==> config.mk <==
export PLATFORM = asap7
export DESIGN_NAME = cpu_int_ctrl
export DESIGN_NICKNAME = d
export VERILOG_FILES = /design/src/rtl/cpu_int_ctrl.sv
export SDC_FILE = /design/constraint.sdc
export NUM_CORES = 1
export LEC_CHECK = 0
export BUFFER_PORTS_ARGS = -buffer_cell BUFx2_ASAP7_75t_R
export CORE_MARGIN = 1
export CORE_UTILIZATION = 36
export CORNER = WC
export CTS_BUF_LIST = BUFx8_ASAP7_75t_R BUFx16f_ASAP7_75t_R
export DETAILED_ROUTE_END_ITERATION = 7
export PLACE_DENSITY = 0.64
export SYNTH_ARGS = -nofsm -noshare
export SYNTH_HDL_FRONTEND = slang
export SYNTH_SLANG_ARGS = --single-unit
==> constraint.sdc <==
# times in ps, capacitances in fF
create_clock -name clk -period 400 [get_ports clk]
set_input_delay 80 -clock clk [delete_from_list [all_inputs] [get_ports clk]]
set_output_delay 80 -clock clk [all_outputs]
set_load 5 [all_outputs]
==> src/rtl/cpu_int_ctrl.sv <==
// 6502 interrupt controller: RESET/NMI/IRQ detection, arbitration and the 7-step service sequence.
// Optional NMI hijack of IRQ/BRK services is enabled by defining NMI_HIJACK_EN.
module cpu_int_ctrl #(
  parameter logic [15:0] VEC_NMI     = 16'hFFFA,
  parameter logic [15:0] VEC_RST     = 16'hFFFC,
  parameter logic [15:0] VEC_IRQ     = 16'hFFFE,
  parameter int unsigned HIJACK_STEP = 3
) (
  input  logic        clk,
  input  logic        reset,
  input  logic        cpu_ce,
  input  logic        nmi_n,
  input  logic        irq_n,
  input  logic        i_flag,
  input  logic        poll,
  input  logic        brk,
  input  logic        int_ack,
  output logic        int_pending,
  output logic [1:0]  int_kind,
  output logic        busy,
  output logic [2:0]  step,
  output logic [15:0] vector_addr,
  output logic        push_b,
  output logic        push_en,
  output logic        set_i
);

  typedef enum logic {IDLE, SERVICE} state_t;
  typedef enum logic [1:0] {
    KIND_NONE = 2'd0,
    KIND_NMI  = 2'd1,
    KIND_IRQ  = 2'd2,
    KIND_RST  = 2'd3
  } kind_t;

  state_t      state_q, state_d;
  logic [2:0]  step_q, step_d;
  kind_t       svc_kind_q, svc_kind_d, pend_kind;
  logic        push_b_q, push_b_d;
  logic [15:0] vec_q;
  logic        rst_latched, nmi_latched, nmi_prev, irq_latched;
  logic        nmi_set, svc_done, in_window;

  function automatic logic [15:0] kind_vec(input kind_t k);
    case (k)
      KIND_NMI: kind_vec = VEC_NMI;
      KIND_RST: kind_vec = VEC_RST;
      default:  kind_vec = VEC_IRQ;
    endcase
  endfunction

  assign nmi_set   = cpu_ce & nmi_prev & ~nmi_n;
  assign in_window = 32'(step_q) < HIJACK_STEP;

  always_comb begin
    if (rst_latched)      pend_kind = KIND_RST;
    else if (nmi_latched) pend_kind = KIND_NMI;
    else if (irq_latched) pend_kind = KIND_IRQ;
    else                  pend_kind = KIND_NONE;
  end

  // NOTE: every signal written here gets a default first, so no path leaves it unassigned (no latch).
  always_comb begin
    state_d    = state_q;
    step_d     = step_q;
    svc_kind_d = svc_kind_q;
    push_b_d   = push_b_q;
    svc_done   = 1'b0;
    case (state_q)
      IDLE: begin
        // Ack/BRK see the latches as they stand before any same-cycle poll update.
        if (cpu_ce && (brk || (int_ack && pend_kind != KIND_NONE))) begin
          state_d = SERVICE;
          step_d  = 3'd0;
          if (pend_kind == KIND_NONE) begin
            svc_kind_d = KIND_IRQ;
            push_b_d   = 1'b1;
          end else begin
            svc_kind_d = pend_kind;
            push_b_d   = 1'b0;
          end
        end
      end
      SERVICE: begin
        if (cpu_ce) begin
`ifdef NMI_HIJACK_EN
          if (svc_kind_q == KIND_IRQ && in_window && (nmi_latched || nmi_set))
            svc_kind_d = KIND_NMI;
`endif
          if (step_q == 3'd6) begin
            svc_done = 1'b1;
            state_d  = IDLE;
            step_d   = 3'd0;
          end else begin
            step_d = step_q + 3'd1;
          end
        end
      end
      default: state_d = IDLE;
    endcase
  end

  // NOTE: sequential state uses non-blocking assignments so all flops update from pre-edge values.
  always_ff @(posedge clk or negedge reset) begin
    if (!reset) begin
      state_q    <= IDLE;
      step_q     <= 3'd0;
      svc_kind_q <= KIND_NONE;
      push_b_q   <= 1'b0;
      vec_q      <= VEC_RST;
    end else begin
      state_q    <= state_d;
      step_q     <= step_d;
      svc_kind_q <= svc_kind_d;
      push_b_q   <= push_b_d;
      // The vector tracks the taken kind until the freeze step, then holds.
      if (state_q == IDLE || in_window)
        vec_q <= kind_vec(svc_kind_d);
    end
  end

  always_ff @(posedge clk or negedge reset) begin
    if (!reset) begin
      rst_latched <= 1'b1;
      nmi_latched <= 1'b0;
      nmi_prev    <= 1'b1;
      irq_latched <= 1'b0;
    end else if (cpu_ce) begin
      nmi_prev <= nmi_n;
      // A fresh NMI edge beats the completion clear.
      if (nmi_set)
        nmi_latched <= 1'b1;
      else if (svc_done && svc_kind_q == KIND_NMI)
        nmi_latched <= 1'b0;
      if (svc_done && svc_kind_q == KIND_RST)
        rst_latched <= 1'b0;
      if (poll)
        irq_latched <= ~irq_n & ~i_flag;
      else if (svc_done && svc_kind_q == KIND_IRQ)
        irq_latched <= 1'b0;
    end
  end

  assign busy        = (state_q == SERVICE);
  assign step        = step_q;
  assign int_pending = rst_latched | nmi_latched | irq_latched;
  assign int_kind    = busy ? svc_kind_q : pend_kind;
  assign vector_addr = busy ? vec_q : kind_vec(pend_kind);
  assign push_b      = busy & push_b_q;
  assign push_en     = busy & (svc_kind_q != KIND_RST);
  assign set_i       = svc_done;

endmodule
==> metrics.csv, run 1 <==
metric,value,unit
routed-wl-m4,20,microns
fin_nets,152,
async_flop_share,100,%
drive_above_1_share,38.0,%
pwr-share-comb,59.9,%
area_growth,31.1,%
clkTransAtPathRegs,19,ps
crit_path_end_kind,output pin,
clkPwrFrac,13.2,%
htreeDepth,1,
first_global_vias,949,
powerDensity,13900,mW/mm^2
num_io_pins,35,
num_vias,978,
worst_slack,10.5,ps
die_h,7.96,microns
worstSetupStartpointType,register,
setup_violations,0,
n_antenna_cell,0,
multi_input_area,5.89,sq um
wl_m2,100,microns
first_pass_iters,2,
required,320,ps
cp_max_fo,8,
worstSetupPathType,reg -> out,
switching_share,45.0,%
r2r_setup_slack,41,ps
period_share,97.4,%
fmax,2.57,GHz
slew-limit-headroom,58.6,%
fin_hold_ws,26.4,ps
r2r_cells,5,
core_area,33.4,sq um
crit_chain,INVx3 -> AND4x1 -> BUFx3,
routed_wl,259,microns
synth_seq_cells,13,
fillers,191,
syn_area,12.8,sq um
ant_nets,0,
synth_top_cell_area_share,38.5,%
routabilityCongestion,0.481,
finalSetupTns,0,ps
grt_pass1_wl,420,microns
synth.avg_cell_area,0.133,sq um
cts_buffer_depth,2,
arrival,309,ps
synthCells,96,
fin_crit,389,ps
leakagePower,156,nW
hp-class,in -> async,
synth-warning-count,1,
finalHoldViolations,0,
clock_skew,2.70,ps
maxCapViolCount,0,
worstMarginPinSlew,133,ps
synthTopCellsByArea,"DFFASRHQNx1 38%, BUFx2 8.5%, AOI21x1 5.5%",
drc,0,
viasPerCell,5.32,
finalNonFillerCells,184,
worstSkewPairLatency,61,ps
root_buffer,BUFx8,
vdd_ir_drop_max,0.00876,V
gr-total-overflow,0,
synth_ff_type,DFFASRHQNx1,
yosysTopAreaCell,DFFASRHQNx1,
grt_max_degree,14,
reg2reg_to,vec_q[1],
die_area,63.4,sq um
track_usage,5.56,%
regArea,4.93,sq um
chipWidth,7.96,microns
switchingPower,0.105,mW
cts_tree,built,
drv_slew,0,
slowest_delay,113,ps
start_util,38.4,%
cts_sinks,13,
p_int,0.128,mW
pre_cts_slack,38.8,ps
num_rows,21,
slowest_stage,DFFASRHQNx1,
p_seq_share,26.9,%
hpwl,206,microns
numCtsBuffers,3,
status,"finished, final reports clean",
drt-wirelength-per-cell,1.41,microns
wl_m3,116,microns
yosys.cell_types.count,26,
r2r-start,busy,
drtIter0Drc,8,
ys_seq_area_share,38.5,%
dpl.cell_count,169,
rsz0062_at_grt,false,
port_buffers,20,
-- cell usage in the layout, fill, tap and decap left out --
cell / n
AND2x2: 2
AND2x4: 1
AND3x1: 4
AND4x1: 1
AO21x1: 3
AOI211x1: 1
AOI21x1: 6
BUFx2: 28
BUFx3: 6
BUFx8: 3
DFFASRHQNx1: 13
INVx1: 9
INVx3: 1
NAND2x1: 4
NAND3x2: 1
NOR2x1: 7
OA211x2: 2
OA21x2: 6
OAI21x1: 6
OAI22x1: 3
OR2x2: 3
OR3x1: 3
OR4x1: 1
OR4x2: 1
TIEHIx1: 26
TIELOx1: 1
-- power by group through the flow --
stage	Sequential, mW	Combinational, mW	Clock, mW
after global placement	0.0680	0.119	0
after global routing	0.0636	0.146	0.0318
after detailed placement	0.0684	0.120	0
after floorplan	0.0634	0.106	0
final	0.0624	0.139	0.0307
after CTS	0.0641	0.130	0.0311
-- metal layers --
| metal | share of wire [%] | GRT usage, % |
|---|---|---|
| M2 | 39 | 10.9 |
| M3 | 45 | 10.7 |
| M4 | 7.7 | 2.73 |
| M5 | 8.5 | 3.12 |
| M6 | 0 | 0 |
| M7 | 0 | 0 |
-- worst max path at each step --
stage,start,endpoint,slack [ps],cells past startpoint
final,busy,set_i,11,3
after global routing,svc_kind_q[0],push_en,2,3
after CTS,step[2],set_i,2,3
after detailed placement,busy,set_i,39,3
after global placement,rst_latched,vector_addr[2],43,4
after floorplan,busy,vec_q[1],54,5
-- cells in the mapped netlist (2+ instances only) --
cell and number:
AOI21x1 6, OAI21x1 6, OR2x2 3, OAI22x1 3, BUFx2 15, INVx1 8
OA21x2 6, AND3x1 4, NAND2x1 4, NOR2x1 7, DFFASRHQNx1 13, OA211x2 2
AO21x1 3, AND2x2 2, OR3x1 3
-- kinds of logic after synthesis --
kind of cell    count (synthesis)  share of synthesized area [%]
simple gates                   28                           21.6
flops                          13                           38.5
other cells                     2                          0.683
compound gates                 27                           24.4
buf+inv                        26                           14.8
-- critical path: cells and delay by family (launching register included) --
kind / cells / cell delay [ps]
and+or+nand+nor: 1 / 57
DFF: 1 / 113
buffers and inverters: 2 / 78
-- state kept, by name, indices dropped and copies added, names as in the netlist --
register	count
irq_latched	1
vec_q	2
step	3
nmi_prev	1
nmi_latched	1
rst_latched	1
busy	1
push_b_q	1
svc_kind_q	2
-- stage by stage --
| step | util [%] | power [mW] | area (sq um) |
|---|---|---|---|
| 4_1_cts | 48.8 | 0.225 | 16.3 |
| 3_5_place_dp | 45.9 | 0.188 | 15.3 |
| 2_1_floorplan | - | 0.169 | 13.9 |
| 5_1_grt | 50.3 | 0.241 | 16.8 |
| 6_report | 50.3 | 0.233 | 16.8 |
| 3_3_place_gp | 45.9 | 0.187 | 15.3 |
-- timing repair --
action                                  in CTS  in global routing
hold buffers                                 0                  0
endpoints found under the setup margin       5                  4
gates resized for setup                      1                  2
pin swaps                                    0                  1
setup buffers                                5                  6
-- area by class of cell --
type                            instances  area share, %
Multi-Input combinational cell         55           35.1
Sequential cell                        13           29.4
Timing Repair Buffer                   34           15.3
Tap cell                               42           7.30
Tie cell                               27           7.04
Clock buffer                            3           3.13
Inverter                                9           2.52
Clock inverter                          1          0.261
(Power assumes the default switching activity.)
==> run 2: changes to the inputs <==
Settings changed: CORE_ASPECT_RATIO set to 0.6, CTS_CLUSTER_DIAMETER set to 30.
==> metrics.csv, run 2 (synthesized netlist as in run 1, its figures left out) <==
metric,value,unit
status,"finished, final reports clean",
n_antenna_cell,0,
powerDensity,14100,mW/mm^2
drive_above_1_share,38.9,%
top_usage_layer,M2,
layout_commonest_cell,BUFx2,
die_area,64.2,sq um
worstSetupPathType,reg -> out,
clkTransAtPathRegs,19,ps
vdd_ir_drop_max,0.00305,V
cp_max_fo,6,
power,0.235,mW
area_growth,30.0,%
routed_wl,258,microns
arrival,310,ps
maxCapViolCount,0,
htreeDepth,1,
m3_usage,8.87,%
crit_buf_inv,4,
worstSkewPairLatency,61,ps
slowest_stage,DFFASRHQNx1,
fin_crit,390,ps
port_buffers,20,
layout.cells.most_common_list,"28 x BUFx2, 26 x TIEHIx1, 13 x DFFASRHQNx1",
root_buffer,BUFx8,
fmax,2.57,GHz
period_share,97.4,%
largest_reg_flops,3,
finalSetupTns,0,ps
required,320,ps
slowest_delay,86,ps
viasPerCell,5.43,
drt-wirelength-per-cell,1.47,microns
drtIter0Drc,4,
num_rows,16,
ant_nets,0,
hpwl,202,microns
cp_common_cell,BUFx3,
cts_tree,built,
grt_max_degree,14,
grt_pass1_wl,430,microns
worstMarginPinSlew,136,ps
finalHoldViolations,0,
routabilityCongestion,0.512,
cts_sinks,13,
track_usage,5.34,%
rsz0062_at_grt,false,
core_area,33.1,sq um
num_io_pins,35,
crit_chain,BUFx3 -> BUFx3 -> BUFx3 -> NOR2x1 -> BUFx2,
die_h,6.62,microns
setup_violations,0,
crit_family,buffers and inverters,
drc,0,
numCtsBuffers,3,
slew-limit-headroom,57.4,%
num_vias,955,
first_global_vias,945,
cts_buffer_depth,2,
use_m2,12.5,%
fin_nets,154,
drv_slew,0,
first_pass_iters,3,
crit_path_end_kind,output pin,
chipWidth,9.70,microns
m4_usage,2.90,%
start_util,38.6,%
clock_skew,1.86,ps
hp-class,in -> async,
worstSetupStartpointType,register,
gr-total-overflow,0,
leakagePower,160,nW
run 2: cell types whose count changed in the layout (fill, tap and decap cells not counted), sizes merged:
| cell | before | now |
|---|---|---|
| BUF | 37 | 38 |
| INV | 10 | 11 |
run 2: final cells by class:
type | count | area [sq um]
Multi-Input combinational cell | 55 | 5.89
Clock inverter | 1 | 0.0583
Tie cell | 27 | 1.18
Clock buffer | 3 | 0.525
Sequential cell | 13 | 4.93
Timing Repair Buffer | 35 | 2.65
Timing Repair inverter | 1 | 0.0437
Tap cell | 32 | 0.933
Inverter | 9 | 0.423
Fill cell | 191 | 16.5
run 2: stage by stage:
step | cell area, sq um | cells | hold slack (ps) | utilization (%) | setup slack, ps
2_1_floorplan | 13.9 | 121 | 37.2 | - | 54.0
3_3_place_gp | 15.1 | 160 | 81.7 | 45.6 | 36.0
3_5_place_dp | 15.1 | 160 | 81.7 | 45.6 | 38.5
4_1_cts | 16.5 | 175 | 28.1 | 50.0 | 1.48
5_1_grt | 16.6 | 176 | 28.5 | 50.2 | 0.698
6_report | 16.6 | 176 | 26.9 | 50.2 | 10.4
run 2: worst paths after layout:
path	start	endpoint	slack (ps)	cells past startpoint
setup / recovery	busy	push_en	10	5
hold / removal	reset	svc_kind_q[1]	27	1
setup reg to reg	busy	vec_q[1]	17	7
hold reg to reg	nmi_prev	nmi_latched	81	1
max in group asynchronous	reset	vec_q[2]	316	1
min in group clk	nmi_n	nmi_latched	55	3
run 2: power breakdown:
part           total (mW)  leakage [nW]  internal [mW]  switching, mW
Sequential         0.0621          33.1         0.0482         0.0138
Clock              0.0310          10.6         0.0204         0.0107
Combinational       0.142           117         0.0606         0.0809
run 2: timing repair:
action                                  CTS  global route
endpoints found under the setup margin    5             1
pin swaps                                 1             0
setup buffers                            10             1
hold buffers                              0             0
gates cloned                              1             0
resized for setup                         3             1
run 2: routing by layer:
layer | part of all wire (%) | wire length [microns]
M4 | 10 | 26
M2 | 43 | 112
M6 | 0 | 0
M7 | 0 | 0
M5 | 6.6 | 17
M3 | 40 | 102
